===== src/rtl/lsu_axi_master.sv =====
// Load/store unit bus master: turns one core load/store request into a single
// AXI4-Lite read or write, handling lane steering, extension and error reporting.
module lsu_axi_master #(
   parameter int AXI_AWIDTH     = 4,
   parameter int AXI_DWIDTH     = 32,
   parameter int TIMEOUT_CYCLES = 256
) (
   input  logic                    AXI_ACLK,
   input  logic                    AXI_ARESETN,
   input  logic                    LSU_REQ,
   input  logic                    LSU_WE,
   input  logic [31:0]             LSU_ADDR,
   input  logic [2:0]              LSU_FUNCT3,
   input  logic [31:0]             LSU_WDATA,
   output logic                    LSU_BUSY,
   output logic                    LSU_DONE,
   output logic                    LSU_ERR,
   output logic [31:0]             LSU_RDATA,
   output logic [AXI_AWIDTH-1:0]   AXI_AWADDR,
   output logic                    AXI_AWVALID,
   input  logic                    AXI_AWREADY,
   output logic [AXI_DWIDTH-1:0]   AXI_WDATA,
   output logic [AXI_DWIDTH/8-1:0] AXI_WSTRB,
   output logic                    AXI_WVALID,
   input  logic                    AXI_WREADY,
   input  logic [1:0]              AXI_BRESP,
   input  logic                    AXI_BVALID,
   output logic                    AXI_BREADY,
   output logic [AXI_AWIDTH-1:0]   AXI_ARADDR,
   output logic                    AXI_ARVALID,
   input  logic                    AXI_ARREADY,
   input  logic [AXI_DWIDTH-1:0]   AXI_RDATA,
   input  logic [1:0]              AXI_RRESP,
   input  logic                    AXI_RVALID,
   output logic                    AXI_RREADY
);

   // Counter only needs to reach TIMEOUT_CYCLES-1; the abort fires on that cycle.
   localparam int CW = (TIMEOUT_CYCLES > 1) ? $clog2(TIMEOUT_CYCLES) : 1;
   localparam logic [CW-1:0] TO_LAST = CW'((TIMEOUT_CYCLES > 0) ? TIMEOUT_CYCLES - 1 : 0);

   typedef enum logic [2:0] {IDLE, CHECK, WRITE, WRESP, READ, FINISH} state_t;

   state_t                  state, state_next;
   logic                    we_q, err_q;
   logic [31:0]             addr_q, sdata_q, rdata_q;
   logic [2:0]              f3_q;
   logic [AXI_AWIDTH-1:0]   axi_addr_q;
   logic [AXI_DWIDTH-1:0]   wdata_q;
   logic [AXI_DWIDTH/8-1:0] wstrb_q;
   logic                    aw_done, w_done, b_done, ar_done;
   logic [CW-1:0]           cnt;

   logic        aw_hs, w_hs, b_hs, ar_hs, r_hs, aw_all, w_all, b_all, timeout_hit;
   logic        legal, misaligned, check_ok;
   logic [31:0] store_data, lane, load_ext;
   logic [3:0]  store_strb;
   logic        unused_addr_bits;

   assign unused_addr_bits = ^addr_q[31:AXI_AWIDTH+2];

   assign aw_hs  = AXI_AWVALID & AXI_AWREADY;
   assign w_hs   = AXI_WVALID & AXI_WREADY;
   assign b_hs   = AXI_BVALID & AXI_BREADY;
   assign ar_hs  = AXI_ARVALID & AXI_ARREADY;
   assign r_hs   = AXI_RVALID & AXI_RREADY;
   assign aw_all = aw_done | aw_hs;
   assign w_all  = w_done | w_hs;
   assign b_all  = b_done | b_hs;
   assign timeout_hit = (TIMEOUT_CYCLES != 0) && (cnt == TO_LAST);

   // Request legality, store lane steering and load extraction from latched request.
   always_comb begin
      legal      = LSU_WE ? 1'b0 : 1'b0;
      legal      = we_q ? (f3_q inside {3'b000, 3'b001, 3'b010})
                        : (f3_q inside {3'b000, 3'b001, 3'b010, 3'b100, 3'b101});
      misaligned = ((f3_q[1:0] == 2'b01) && addr_q[0]) ||
                   ((f3_q == 3'b010) && (addr_q[1:0] != 2'b00));
      check_ok   = legal && !misaligned;
      case (f3_q[1:0])
         2'b00:   begin store_data = {4{sdata_q[7:0]}};  store_strb = 4'b0001 << addr_q[1:0]; end
         2'b01:   begin store_data = {2{sdata_q[15:0]}}; store_strb = 4'b0011 << {addr_q[1], 1'b0}; end
         default: begin store_data = sdata_q;            store_strb = 4'b1111; end
      endcase
      lane = AXI_RDATA >> {addr_q[1:0], 3'b000};
      case (f3_q)
         3'b000:  load_ext = {{24{lane[7]}}, lane[7:0]};
         3'b001:  load_ext = {{16{lane[15]}}, lane[15:0]};
         3'b100:  load_ext = {24'd0, lane[7:0]};
         3'b101:  load_ext = {16'd0, lane[15:0]};
         default: load_ext = lane;
      endcase
   end

   // State register.
   always_ff @(posedge AXI_ACLK or negedge AXI_ARESETN) begin
      if (!AXI_ARESETN) state <= IDLE;
      else              state <= state_next;
   end

   // Next-state decision; a bus wait ends on its handshake or on timeout.
   always_comb begin
      state_next = state;
      case (state)
         IDLE:   if (LSU_REQ) state_next = CHECK;
         CHECK:  state_next = !check_ok ? FINISH : (we_q ? WRITE : READ);
         WRITE:  begin
            if (aw_all && w_all && b_all) state_next = FINISH;
            else if (aw_all && w_all)     state_next = WRESP;
            else if (timeout_hit)         state_next = FINISH;
         end
         WRESP:  if (b_hs || timeout_hit) state_next = FINISH;
         READ:   if (r_hs || timeout_hit) state_next = FINISH;
         FINISH: state_next = IDLE;
         default: state_next = IDLE;
      endcase
   end

   // Outputs decoded from state; VALIDs drop individually once their handshake is recorded.
   always_comb begin
      LSU_BUSY    = (state != IDLE);
      LSU_DONE    = (state == FINISH);
      LSU_ERR     = (state == FINISH) && err_q;
      LSU_RDATA   = rdata_q;
      AXI_AWADDR  = axi_addr_q;
      AXI_ARADDR  = axi_addr_q;
      AXI_WDATA   = wdata_q;
      AXI_WSTRB   = wstrb_q;
      AXI_AWVALID = (state == WRITE) && !aw_done;
      AXI_WVALID  = (state == WRITE) && !w_done;
      AXI_BREADY  = (state == WRITE) || (state == WRESP);
      AXI_ARVALID = (state == READ) && !ar_done;
      AXI_RREADY  = (state == READ);
   end

   // Request capture, handshake bookkeeping, error/result capture and wait counter.
   always_ff @(posedge AXI_ACLK or negedge AXI_ARESETN) begin
      if (!AXI_ARESETN) begin
         we_q <= 1'b0; err_q <= 1'b0; addr_q <= '0; sdata_q <= '0; rdata_q <= '0;
         f3_q <= '0; axi_addr_q <= '0; wdata_q <= '0; wstrb_q <= '0;
         aw_done <= 1'b0; w_done <= 1'b0; b_done <= 1'b0; ar_done <= 1'b0;
         cnt <= '0;
      end else begin
         if (state_next != state) cnt <= '0;
         else if (state == WRITE || state == WRESP || state == READ) cnt <= cnt + 1'b1;
         case (state)
            IDLE: if (LSU_REQ) begin
               we_q <= LSU_WE; addr_q <= LSU_ADDR; f3_q <= LSU_FUNCT3; sdata_q <= LSU_WDATA;
            end
            CHECK: begin
               err_q   <= !check_ok;
               aw_done <= 1'b0; w_done <= 1'b0; b_done <= 1'b0; ar_done <= 1'b0;
               if (check_ok) axi_addr_q <= addr_q[AXI_AWIDTH+1:2];
               if (check_ok && we_q) begin
                  wdata_q <= store_data;
                  wstrb_q <= store_strb;
               end
               // A rejected load still reports a zero result alongside DONE.
               if (!check_ok && !we_q) rdata_q <= '0;
            end
            WRITE: begin
               if (aw_hs) aw_done <= 1'b1;
               if (w_hs)  w_done  <= 1'b1;
               if (b_hs) begin
                  b_done <= 1'b1;
                  err_q  <= (AXI_BRESP != 2'b00);
               end
               if (!(aw_all && w_all) && timeout_hit) err_q <= 1'b1;
            end
            WRESP: begin
               if (b_hs)             err_q <= (AXI_BRESP != 2'b00);
               else if (timeout_hit) err_q <= 1'b1;
            end
            READ: begin
               if (ar_hs) ar_done <= 1'b1;
               if (r_hs) begin
                  err_q   <= (AXI_RRESP != 2'b00);
                  rdata_q <= (AXI_RRESP != 2'b00) ? 32'd0 : load_ext;
               end else if (timeout_hit) begin
                  err_q   <= 1'b1;
                  rdata_q <= '0;
               end
            end
            default: ;
         endcase
      end
   end

endmodule


===== config.mk =====
export PLATFORM = ihp-sg13g2
export DESIGN_NAME = lsu_axi_master
export DESIGN_NICKNAME = d
export VERILOG_FILES = /design/src/rtl/lsu_axi_master.sv
export SDC_FILE = /design/constraint.sdc
export NUM_CORES = 1
export LEC_CHECK = 0
export BUFFER_PORTS_ARGS = -buffer_cell sg13g2_buf_2
export CORE_MARGIN = 20
export CORE_UTILIZATION = 35
export CTS_CLUSTER_DIAMETER = 60
export DETAILED_ROUTE_END_ITERATION = 8
export SYNTH_ARGS = -nofsm -noshare
export SYNTH_HDL_FRONTEND = slang
export SYNTH_SLANG_ARGS = --single-unit

===== constraint.sdc =====
create_clock -name AXI_ACLK -period 1.4 [get_ports AXI_ACLK]
set_clock_uncertainty 0.15 [all_clocks]
set_input_delay 0.28 -clock AXI_ACLK [delete_from_list [all_inputs] [get_ports AXI_ACLK]]
set_output_delay 0.28 -clock AXI_ACLK [all_outputs]
set_load 0.03 [all_outputs]

==> results of run 1 <==
## worst max path at each step
stage / depth (start not counted) / to / slack [ns] / from
2_1_floorplan: 8 / cnt[1] / -0.009 / state[2]
3_3_place_gp: 9 / cnt[6] / -0.1 / AXI_AWREADY
3_5_place_dp: 9 / cnt[3] / -0.13 / AXI_AWREADY
4_1_cts: 6 / LSU_ERR / -0.13 / state[2]
5_1_grt: 10 / cnt[7] / -0.23 / state[2]
6_report: 10 / cnt[7] / -0.14 / state[2]
## state kept, by name, indices dropped and copies added, names as in the netlist, 3 cells and up
name	count
LSU_RDATA	32
sdata_q	32
f3_q	3
AXI_WSTRB	4
cnt	8
AXI_ARADDR	4
state	3
AXI_WDATA	32
addr_q	6
## cells in the mapped netlist, drive strengths merged, types with 3 or more instances
master	instances	area [sq um]
a21oi	73	673
a221oi	6	87.1
a22oi	26	282
and2	20	181
buf	48	448
dfrbpq	130	6370
inv	30	171
mux2	71	1290
nand2	70	512
nand2b	15	142
nand3	5	45.4
nand3b	3	38.1
nand4	3	32.7
nor2	18	134
nor2b	21	191
nor3	8	87.1
nor4	5	76.2
o21ai	70	635
or2	3	27.2
xnor2	4	58.1
xor2	3	43.5
## cell families after synthesis
family | after synthesis | synth area share (%)
and+or+nand+nor | 177 | 13.3
AOI/OAI and AO/OA | 175 | 14.4
DFF | 130 | 54.7
buffers and inverters | 78 | 5.31
muxes | 72 | 11.4
xor gates and xnor gates | 7 | 0.873
## metal layers
layer	part of all wire (%)	up-vias	track usage, %	routed length [um]
Metal3	43	137	12.6	12900
Metal4	2.5	0	0	728
Metal5	0	-	0	0
Metal2	54	2760	19.7	16000
Metal1	-	3156	-	-
## worst min-delay path: cells and delay by family
kind / cells / cell delay [ns]
buf+inv: 1 / 0.07
compound gates: 2 / 0.15
## final cells by class
type | count | area (sq um) | area share [%]
Sequential cell | 130 | 6380 | 36.4
Multi-Input combinational cell | 431 | 4830 | 27.6
Timing Repair Buffer | 404 | 4600 | 26.3
Clock buffer | 49 | 1500 | 8.59
Inverter | 30 | 187 | 1.07
Clock inverter | 2 | 10.9 | 0.0622
## through the flow
| stage | area [sq um] | cells | worst slack (ns) | TNS (ns) |
|---|---|---|---|---|
| after floorplan | 11700 | 639 | -0.00857 | -0.0632 |
| after global placement | 14300 | 918 | -0.0952 | -0.883 |
| after detailed placement | 14300 | 918 | -0.131 | -1.74 |
| after CTS | 16900 | 1033 | -0.133 | -1.71 |
| after global routing | 17500 | 1046 | -0.233 | -6.18 |
| final | 17500 | 1046 | -0.141 | -2.46 |
## repair_timing
item,CTS,global route
setup buffers,18,21
endpoints found under the hold margin,47,0
hold buffers,47,0
pin swaps,14,47
resized for setup,39,75
setup endpoints to repair,47,113
## power by group through the flow
stage	Combinational (W)	Clock [W]	Sequential (W)
5_1_grt	0.00852	0.00499	0.00821
3_5_place_dp	0.00669	0	0.00805
3_3_place_gp	0.00662	0	0.00802
4_1_cts	0.00717	0.00479	0.00803
2_1_floorplan	0.00346	0	0.00861
6_report	0.00787	0.00475	0.00804
==> impl_metrics.yaml, run 1 <==
clock_tree:
  cts.sinks: 130
  cts-root-buf: "buf_8"
  cts.clk_slew.worst_paths_ns: 0.03
  numCtsBuffers: 49
  h-tree-depth: 5
  cts_tree: "done"
  clock_latency_ns: 0.37
  cts.path.max_buffers: 3
floorplanning:
  die_area_sq_mm: 0.0495
  nWellTaps: 0
  die_height_um: 222
  initial_core_util_pct: 36.0
  rows: 47
  ios: 196
  core_sq_mm: 0.0323
  die_w_um: 222
placed_design:
  place_congestion: 0.519
  dp_hpwl_um: 22600
  portBuffers: 169
job:
  maxCapViolCount: 0
timing:
  drv_fanout: 1
  finalCritPeriodShare_pct: 110
  max-slew-margin-rel_pct: 90.3
  fmax_mhz: 649
  setup_viol_count_final: 46
  slew_violations: 0
  fin_ws_ns: -0.141
  worst_slew_pin_slew_ns: 0.244
  hold_violations: 0
  hold_slack_ns: 0.0212
  period_minus_slack_ns: 1.54
  rsz0062_at_grt: "true"
grt:
  antenna_found_initial: 0
  grt_pass1_vias: 6348
  overflow: 0
  grt_max_degree: 17
  grt_pass1_wl_um: 44300
  grt_usage_pct: 7.90
yosys:
  yosysWarnings: 1
  yosys_most_used_dff: "dfrbpq_1"
  syn_area_sq_mm: 0.0116
  syn_nets: 751
  syn-mean-instance-area_sq_um: 18.2
  seq_area_frac_synth_pct: 54.7
  synth_cells: 639
  post_synth_num_cell_types: 36
  ys_ff_latch: 130
worst_setup_path:
  cp_top_family: "simple AND/OR/NAND/NOR gates"
  r2r_cells: 10
  crit_slowest_cell: "dfrbpq_2"
  crit_fanout: 7
  path_class: "flip-flop to flip-flop"
  crit_required_ns: 1.50
  critPathMaxStageDelay_ns: 0.19
  crit_chain: "nand2b_2, inv_4, buf_8, a21oi_2, buf_2, or3_1, nand4_1, a221oi_1, buf_2, and2_1"
  worst_ep_arrival_time_ns: 1.64
  cp_common_cell: "buf_2"
  r2r_end: "cnt[7]"
  end_kind: "flip-flop"
  setup.worst_path.start_class: "flip-flop"
  critPathBufInv: 4
  worstReg2RegStart: "state[2]"
  r2r_setup_slack_ns: -0.14
route:
  first_pass_iters: 4
  wirelength_um: 29600
  via_per_inst: 5.79
  drt-initial-drc-count: 246
  wl_per_cell_um: 28.3
  vias: 6053
  drc: 0
  ant_nets: 0
power_and_ir_drop:
  p_clk_share_pct: 23.0
  combPwrFrac_pct: 38.1
  ir_drop_v: 0.0151
  p_total_w: 0.0207
  seqPwrFrac_pct: 38.9
  sw_frac_of_total_pct: 29.5
  power_density_mw_per_mm2: 1180
  p_switching_w: 0.00609
  p_leak_nw: 1090
  p_int_w: 0.0146
min_path:
  hp-start: "AXI_RDATA[26]"
  worstHoldPathType: "input pin to flip-flop"
  min_path_cells: 3
  hold_path_end: "LSU_RDATA[26]"
layout:
  num_antenna_cells: 0
  final_cell_mix: "buf_2, dfrbpq_1, buf_1, mux2_1, o21ai_1"
  area_growth_pct: 50.4
  utilization_pct: 54.2
  layout_commonest_cell: "buf_2"
  fillers: 1715
  layout-drive-gt1-share_pct: 33.0
  nNetsFinal: 1158
outcome:
  status: "complete, but fails checks"
  violations: "fanout limit, setup timing"
Note: power is estimated with default switching activity, not from simulation.
==> run 2, diff against run 1 <==
SETUP_SLACK_MARGIN = 0.5   (was default)
==> run 2 against run 1 <==
Net effect:
- the flow still finishes with violations (fanout limit, setup timing)
- global-route usage rose by 0.73 points
- sequential cell count stayed put
- register-to-register slack improved by 0.04 ns
- sequential share of layout area decreased by 4.0 points
- critical path type unchanged
==> impl_metrics.yaml, run 2 (synthesized netlist as in run 1, its figures left out) <==
route:
  via_per_inst: 5.70
  wl_metal3_um: 13500
  first_pass_iters: 5
  routed.top_layer: "Metal5"
  wl_metal2_um: 18300
  drc: 0
  routed-wl-metal4_um: 1180
  vias: 6428
  drt-initial-drc-count: 383
  wirelength_um: 33000
  ant_nets: 0
  wl_per_cell_um: 29.3
layout:
  layout_commonest_cell: "buf_1"
  fillers: 1508
  nNetsFinal: 1240
  utilization_pct: 62.0
  layout-drive-gt1-share_pct: 40.7
  final_cell_mix: "buf_1, buf_8, buf_2, dfrbpq_2, mux2_1"
  num_antenna_cells: 0
  area_growth_pct: 72.1
worst_setup_path:
  crit_fanout: 7
  r2r_cells: 7
  crit_required_ns: 1.50
  worst_ep_arrival_time_ns: 1.61
  r2r_setup_slack_ns: -0.11
  end_kind: "flip-flop"
  setup.worst_path.start_class: "flip-flop"
  path_class: "flip-flop to flip-flop"
timing:
  worst_slew_pin_slew_ns: 0.223
  max-slew-margin-rel_pct: 91.1
  finalCritPeriodShare_pct: 108
  fmax_mhz: 664
  slew_violations: 0
  fin_ws_ns: -0.106
  drv_fanout: 1
  setup_viol_count_final: 87
  rsz0062_at_grt: "true"
  hold_slack_ns: 0.0416
  period_minus_slack_ns: 1.51
  hold_violations: 0
grt:
  grt_pass1_vias: 6565
  grt_pass1_wl_um: 48000
  grt_max_degree: 17
  grt_usage_pct: 8.62
  antenna_found_initial: 0
  overflow: 0
floorplanning:
  core_sq_mm: 0.0323
  die_area_sq_mm: 0.0495
  initial_core_util_pct: 36.0
  ios: 196
  nWellTaps: 0
  die_w_um: 222
  rows: 47
  die_height_um: 222
power_and_ir_drop:
  power_density_mw_per_mm2: 1180
  p_leak_nw: 1010
  ir_drop_v: 0.0230
clock_tree:
  h-tree-depth: 5
  clock_latency_ns: 0.38
  cts.path.max_buffers: 3
  cts-root-buf: "buf_8"
  cts.sinks: 130
  numCtsBuffers: 49
  cts.clk_slew.worst_paths_ns: 0.02
  cts_tree: "done"
job:
  maxCapViolCount: 0
placed_design:
  place_congestion: 0.538
  dp_slack_ns: -0.108
  portBuffers: 169
  dp_hpwl_um: 22800
min_path:
  worstHoldPathType: "input pin to flip-flop"
  min_path_cells: 4
outcome:
  status: "complete, but fails checks"
  violations: "fanout limit, setup timing"
run 2: cell types whose count changed in the layout (fill, tap and decap cells not counted), moves of 11 or more:
| cell | delta |
|---|---|
| buf_2 | -66 |
| buf_16 | +12 |
| buf_1 | +49 |
| nand2_1 | -11 |
| dfrbpq_2 | +70 |
| nand2_2 | +11 |
| dfrbpq_1 | -70 |
| buf_8 | +85 |
run 2: layer usage:
layer   track usage (%)  vias up
Metal1                -     3321
Metal2             22.1     2928
Metal3             13.1      176
Metal4            0.224        3
Metal5                0        -
run 2: layout make-up:
type / count / area [sq um] / share of cell area, %
Multi-Input combinational cell: 431 / 4880 / 24.3
Sequential cell: 130 / 6510 / 32.5
Clock inverter: 2 / 10.9 / 0.0543
Timing Repair Buffer: 486 / 6940 / 34.6
Clock buffer: 49 / 1500 / 7.51
Inverter: 30 / 203 / 1.01
run 2: path summary, 6_finish.rpt:
kind	end	start
worst max-delay path	cnt[7]	cnt[6]
worst min-delay path	ar_done	AXI_ARREADY
worst max register to register	cnt[7]	cnt[6]
worst min register to register	LSU_RDATA[23]	LSU_RDATA[23]
max in group asynchronous	AXI_WDATA[28]	AXI_ARESETN
min in group asynchronous	LSU_RDATA[0]	AXI_ARESETN
run 2: stage by stage:
step / cell area (sq um) / std cells / TNS [ns] / total power (W)
final: 20000 / 1128 / -4.05 / 0.0236
after global routing: 20000 / 1128 / -9.13 / 0.0246
after CTS: 19100 / 1089 / -1.63 / 0.0224
after detailed placement: 14100 / 915 / -2.68 / 0.0146
after global placement: 14100 / 915 / -1.91 / 0.0145
after floorplan: 11900 / 639 / -0.0672 / 0.0123
run 2: critical path, stage by stage, from the launching register on:
cell	delay [ns]
dfrbpq_1	0.19
nand4_1	0.19
nor2_2	0.17
o21ai_1	0.16
a221oi_1	0.23
a221oi_1	0.10
buf_2	0.13
and2_1	0.08
run 2: timing repair:
item                       4_1_cts  5_1_grt
setup endpoints to repair      214      214
pin swaps                       49       34
hold endpoints to repair        48        1
hold buffers                    48        1
setup buffers                   75       38
gates resized for setup        338       81
cloned                           0        0
run 2: power breakdown:
group          internal [W]  total, W  switching [W]
clock               0.00339   0.00479        0.00141
sequential          0.00749   0.00840       0.000916
combinational       0.00592    0.0104        0.00444
total                0.0168    0.0236        0.00677
==> run 3, diff against run 2 <==
CORE_UTILIZATION = 45   (was 35)
PLACE_DENSITY = 0.74   (was default)
==> run 3 against run 2 <==
Net effect:
- sequential share of layout area up 0.82 points
- register-to-register slack got worse by 0.08 ns
- clock power up 1%
- first-iteration DRC count increased by 44%
- fmax down 5.3%
- combinational power hardly changed
- hold slack worse by 0.0018 ns
- the flow still finishes with violations (fanout limit, setup timing)
- largest cell class unchanged
- routed wire length increased by 9.3%
- die area down 18%
- setup slack lost 0.084 ns
- highest routed layer unchanged
- critical path type unchanged
==> impl_metrics.yaml, run 3 (synthesized netlist as in run 1, its figures left out) <==
timing:
  hold_violations: 0
  hold_slack_ns: 0.0398
  max-slew-margin-rel_pct: 86.2
  fin_ws_ns: -0.191
  fmax_mhz: 629
  slew_violations: 0
  worst_slew_pin_slew_ns: 0.346
  rsz0062_at_grt: "true"
  finalCritPeriodShare_pct: 114
  period_minus_slack_ns: 1.59
  setup_viol_count_final: 69
  drv_fanout: 1
grt:
  grt_pass1_vias: 6648
  grt_pass1_wl_um: 50200
  antenna_found_initial: 0
  grt_usage_pct: 11.1
  grt_max_degree: 17
  overflow: 0
power_and_ir_drop:
  power_density_mw_per_mm2: 1200
  ir_drop_v: 0.0114
  p_total_w: 0.0235
  p_leak_nw: 591
placed_design:
  dpl.cell_count: 894
  portBuffers: 169
  place_congestion: 0.548
  dp_hpwl_um: 22100
clock_tree:
  numCtsBuffers: 49
  cts-root-buf: "buf_8"
  h-tree-depth: 5
  cts.clk_slew.worst_paths_ns: 0.03
  cts.sinks: 130
  cts.path.max_buffers: 3
  clock_latency_ns: 0.38
  cts_tree: "done"
layout:
  seqCellArea_sq_mm: 0.00651
  fillers: 835
  final_cell_mix: "buf_1, buf_8, buf_2, dfrbpq_2, mux2_1"
  nNetsFinal: 1225
  multiInputGateArea_sq_mm: 0.00480
  num_antenna_cells: 0
  utilization_pct: 78.7
  layout-drive-gt1-share_pct: 38.2
  area_growth_pct: 68.0
  layout_commonest_cell: "buf_1"
  stdcell_count: 1113
worst_setup_path:
  crit_required_ns: 1.49
  worst_ep_arrival_time_ns: 1.68
  crit_fanout: 7
  crit_start: "state[2]"
  end_kind: "flip-flop"
  worstReg2RegStart: "state[2]"
  path_class: "flip-flop to flip-flop"
  setup.worst_path.start_class: "flip-flop"
floorplanning:
  die_area_sq_mm: 0.0403
  die_height_um: 201
  core_sq_mm: 0.0248
  die_w_um: 201
  rows: 41
  initial_core_util_pct: 46.9
  nWellTaps: 0
  ios: 196
min_path:
  hp-start: "AXI_RRESP[1]"
  worstHoldPathType: "input pin to flip-flop"
route:
  drt-initial-drc-count: 550
  vias: 6959
  ant_nets: 0
  wl_per_cell_um: 32.4
  wirelength_um: 36100
  via_per_inst: 6.25
  drc: 0
  first_pass_iters: 5
outcome:
  status: "complete, but fails checks"
  violations: "fanout limit, setup timing"
job:
  maxCapViolCount: 0
run 3: changes by cell type in the layout (fill, tap and decap cells not counted), sizes merged:
cell         previous run  this run
dlygate4sd3            49        48
buf                   486       472
run 3: metrics by stage:
stage	area (sq um)	setup WS (ns)	setup TNS, ns
floorplan	11900	-0.00709	-0.0672
global placement	14000	-0.0776	-0.543
detailed placement	14000	-0.137	-1.92
CTS	18700	-0.0893	-1.71
global route	19600	-0.267	-8.16
finish	19600	-0.191	-3.59
run 3: timing repair:
item,in CTS,in global routing
setup buffers,76,44
gates resized for setup,299,63
endpoints found under the hold margin,47,1
hold buffers,47,1
pin swaps,27,45
setup endpoints to repair,214,214
run 3: power by group:
part | internal [W] | switching, W
Clock | 0.00339 | 0.00145
Sequential | 0.00749 | 0.00101
Combinational | 0.00553 | 0.00459
Total | 0.0164 | 0.00705
run 3: cell type report:
class / instances / area share (%)
Clock buffer: 49 / 7.69
Clock inverter: 2 / 0.0557
Inverter: 30 / 1.04
Multi-Input combinational cell: 431 / 24.5
Sequential cell: 130 / 33.3
Timing Repair Buffer: 471 / 33.4
run 3: final timing paths:
path / end / slack [ns] / cells past startpoint
setup / recovery: cnt[6] / -0.19 / 9
hold / removal: LSU_RDATA[15] / 0.04 / 4
setup reg to reg: cnt[6] / -0.19 / 9
hold reg to reg: LSU_RDATA[27] / 0.15 / 2
max in group asynchronous: LSU_RDATA[11] / 0.66 / 3
min in group asynchronous: f3_q[1] / 0.06 / 1
run 3: metal layers:
layer | routed length [um] | track usage (%)
Metal5 | 3 | 0
Metal3 | 13300 | 15.0
Metal4 | 2460 | 0.410
Metal2 | 20400 | 31.0
run 3: worst max-delay path, cell delays in order (launching register included):
cell and delay (ns):
dfrbpq_2 0.19, nand2b_2 0.13, inv_4 0.05, buf_1 0.08
a21oi_2 0.09, o21ai_1 0.16, nand4_1 0.20, a221oi_1 0.17
buf_2 0.14, and2_1 0.11
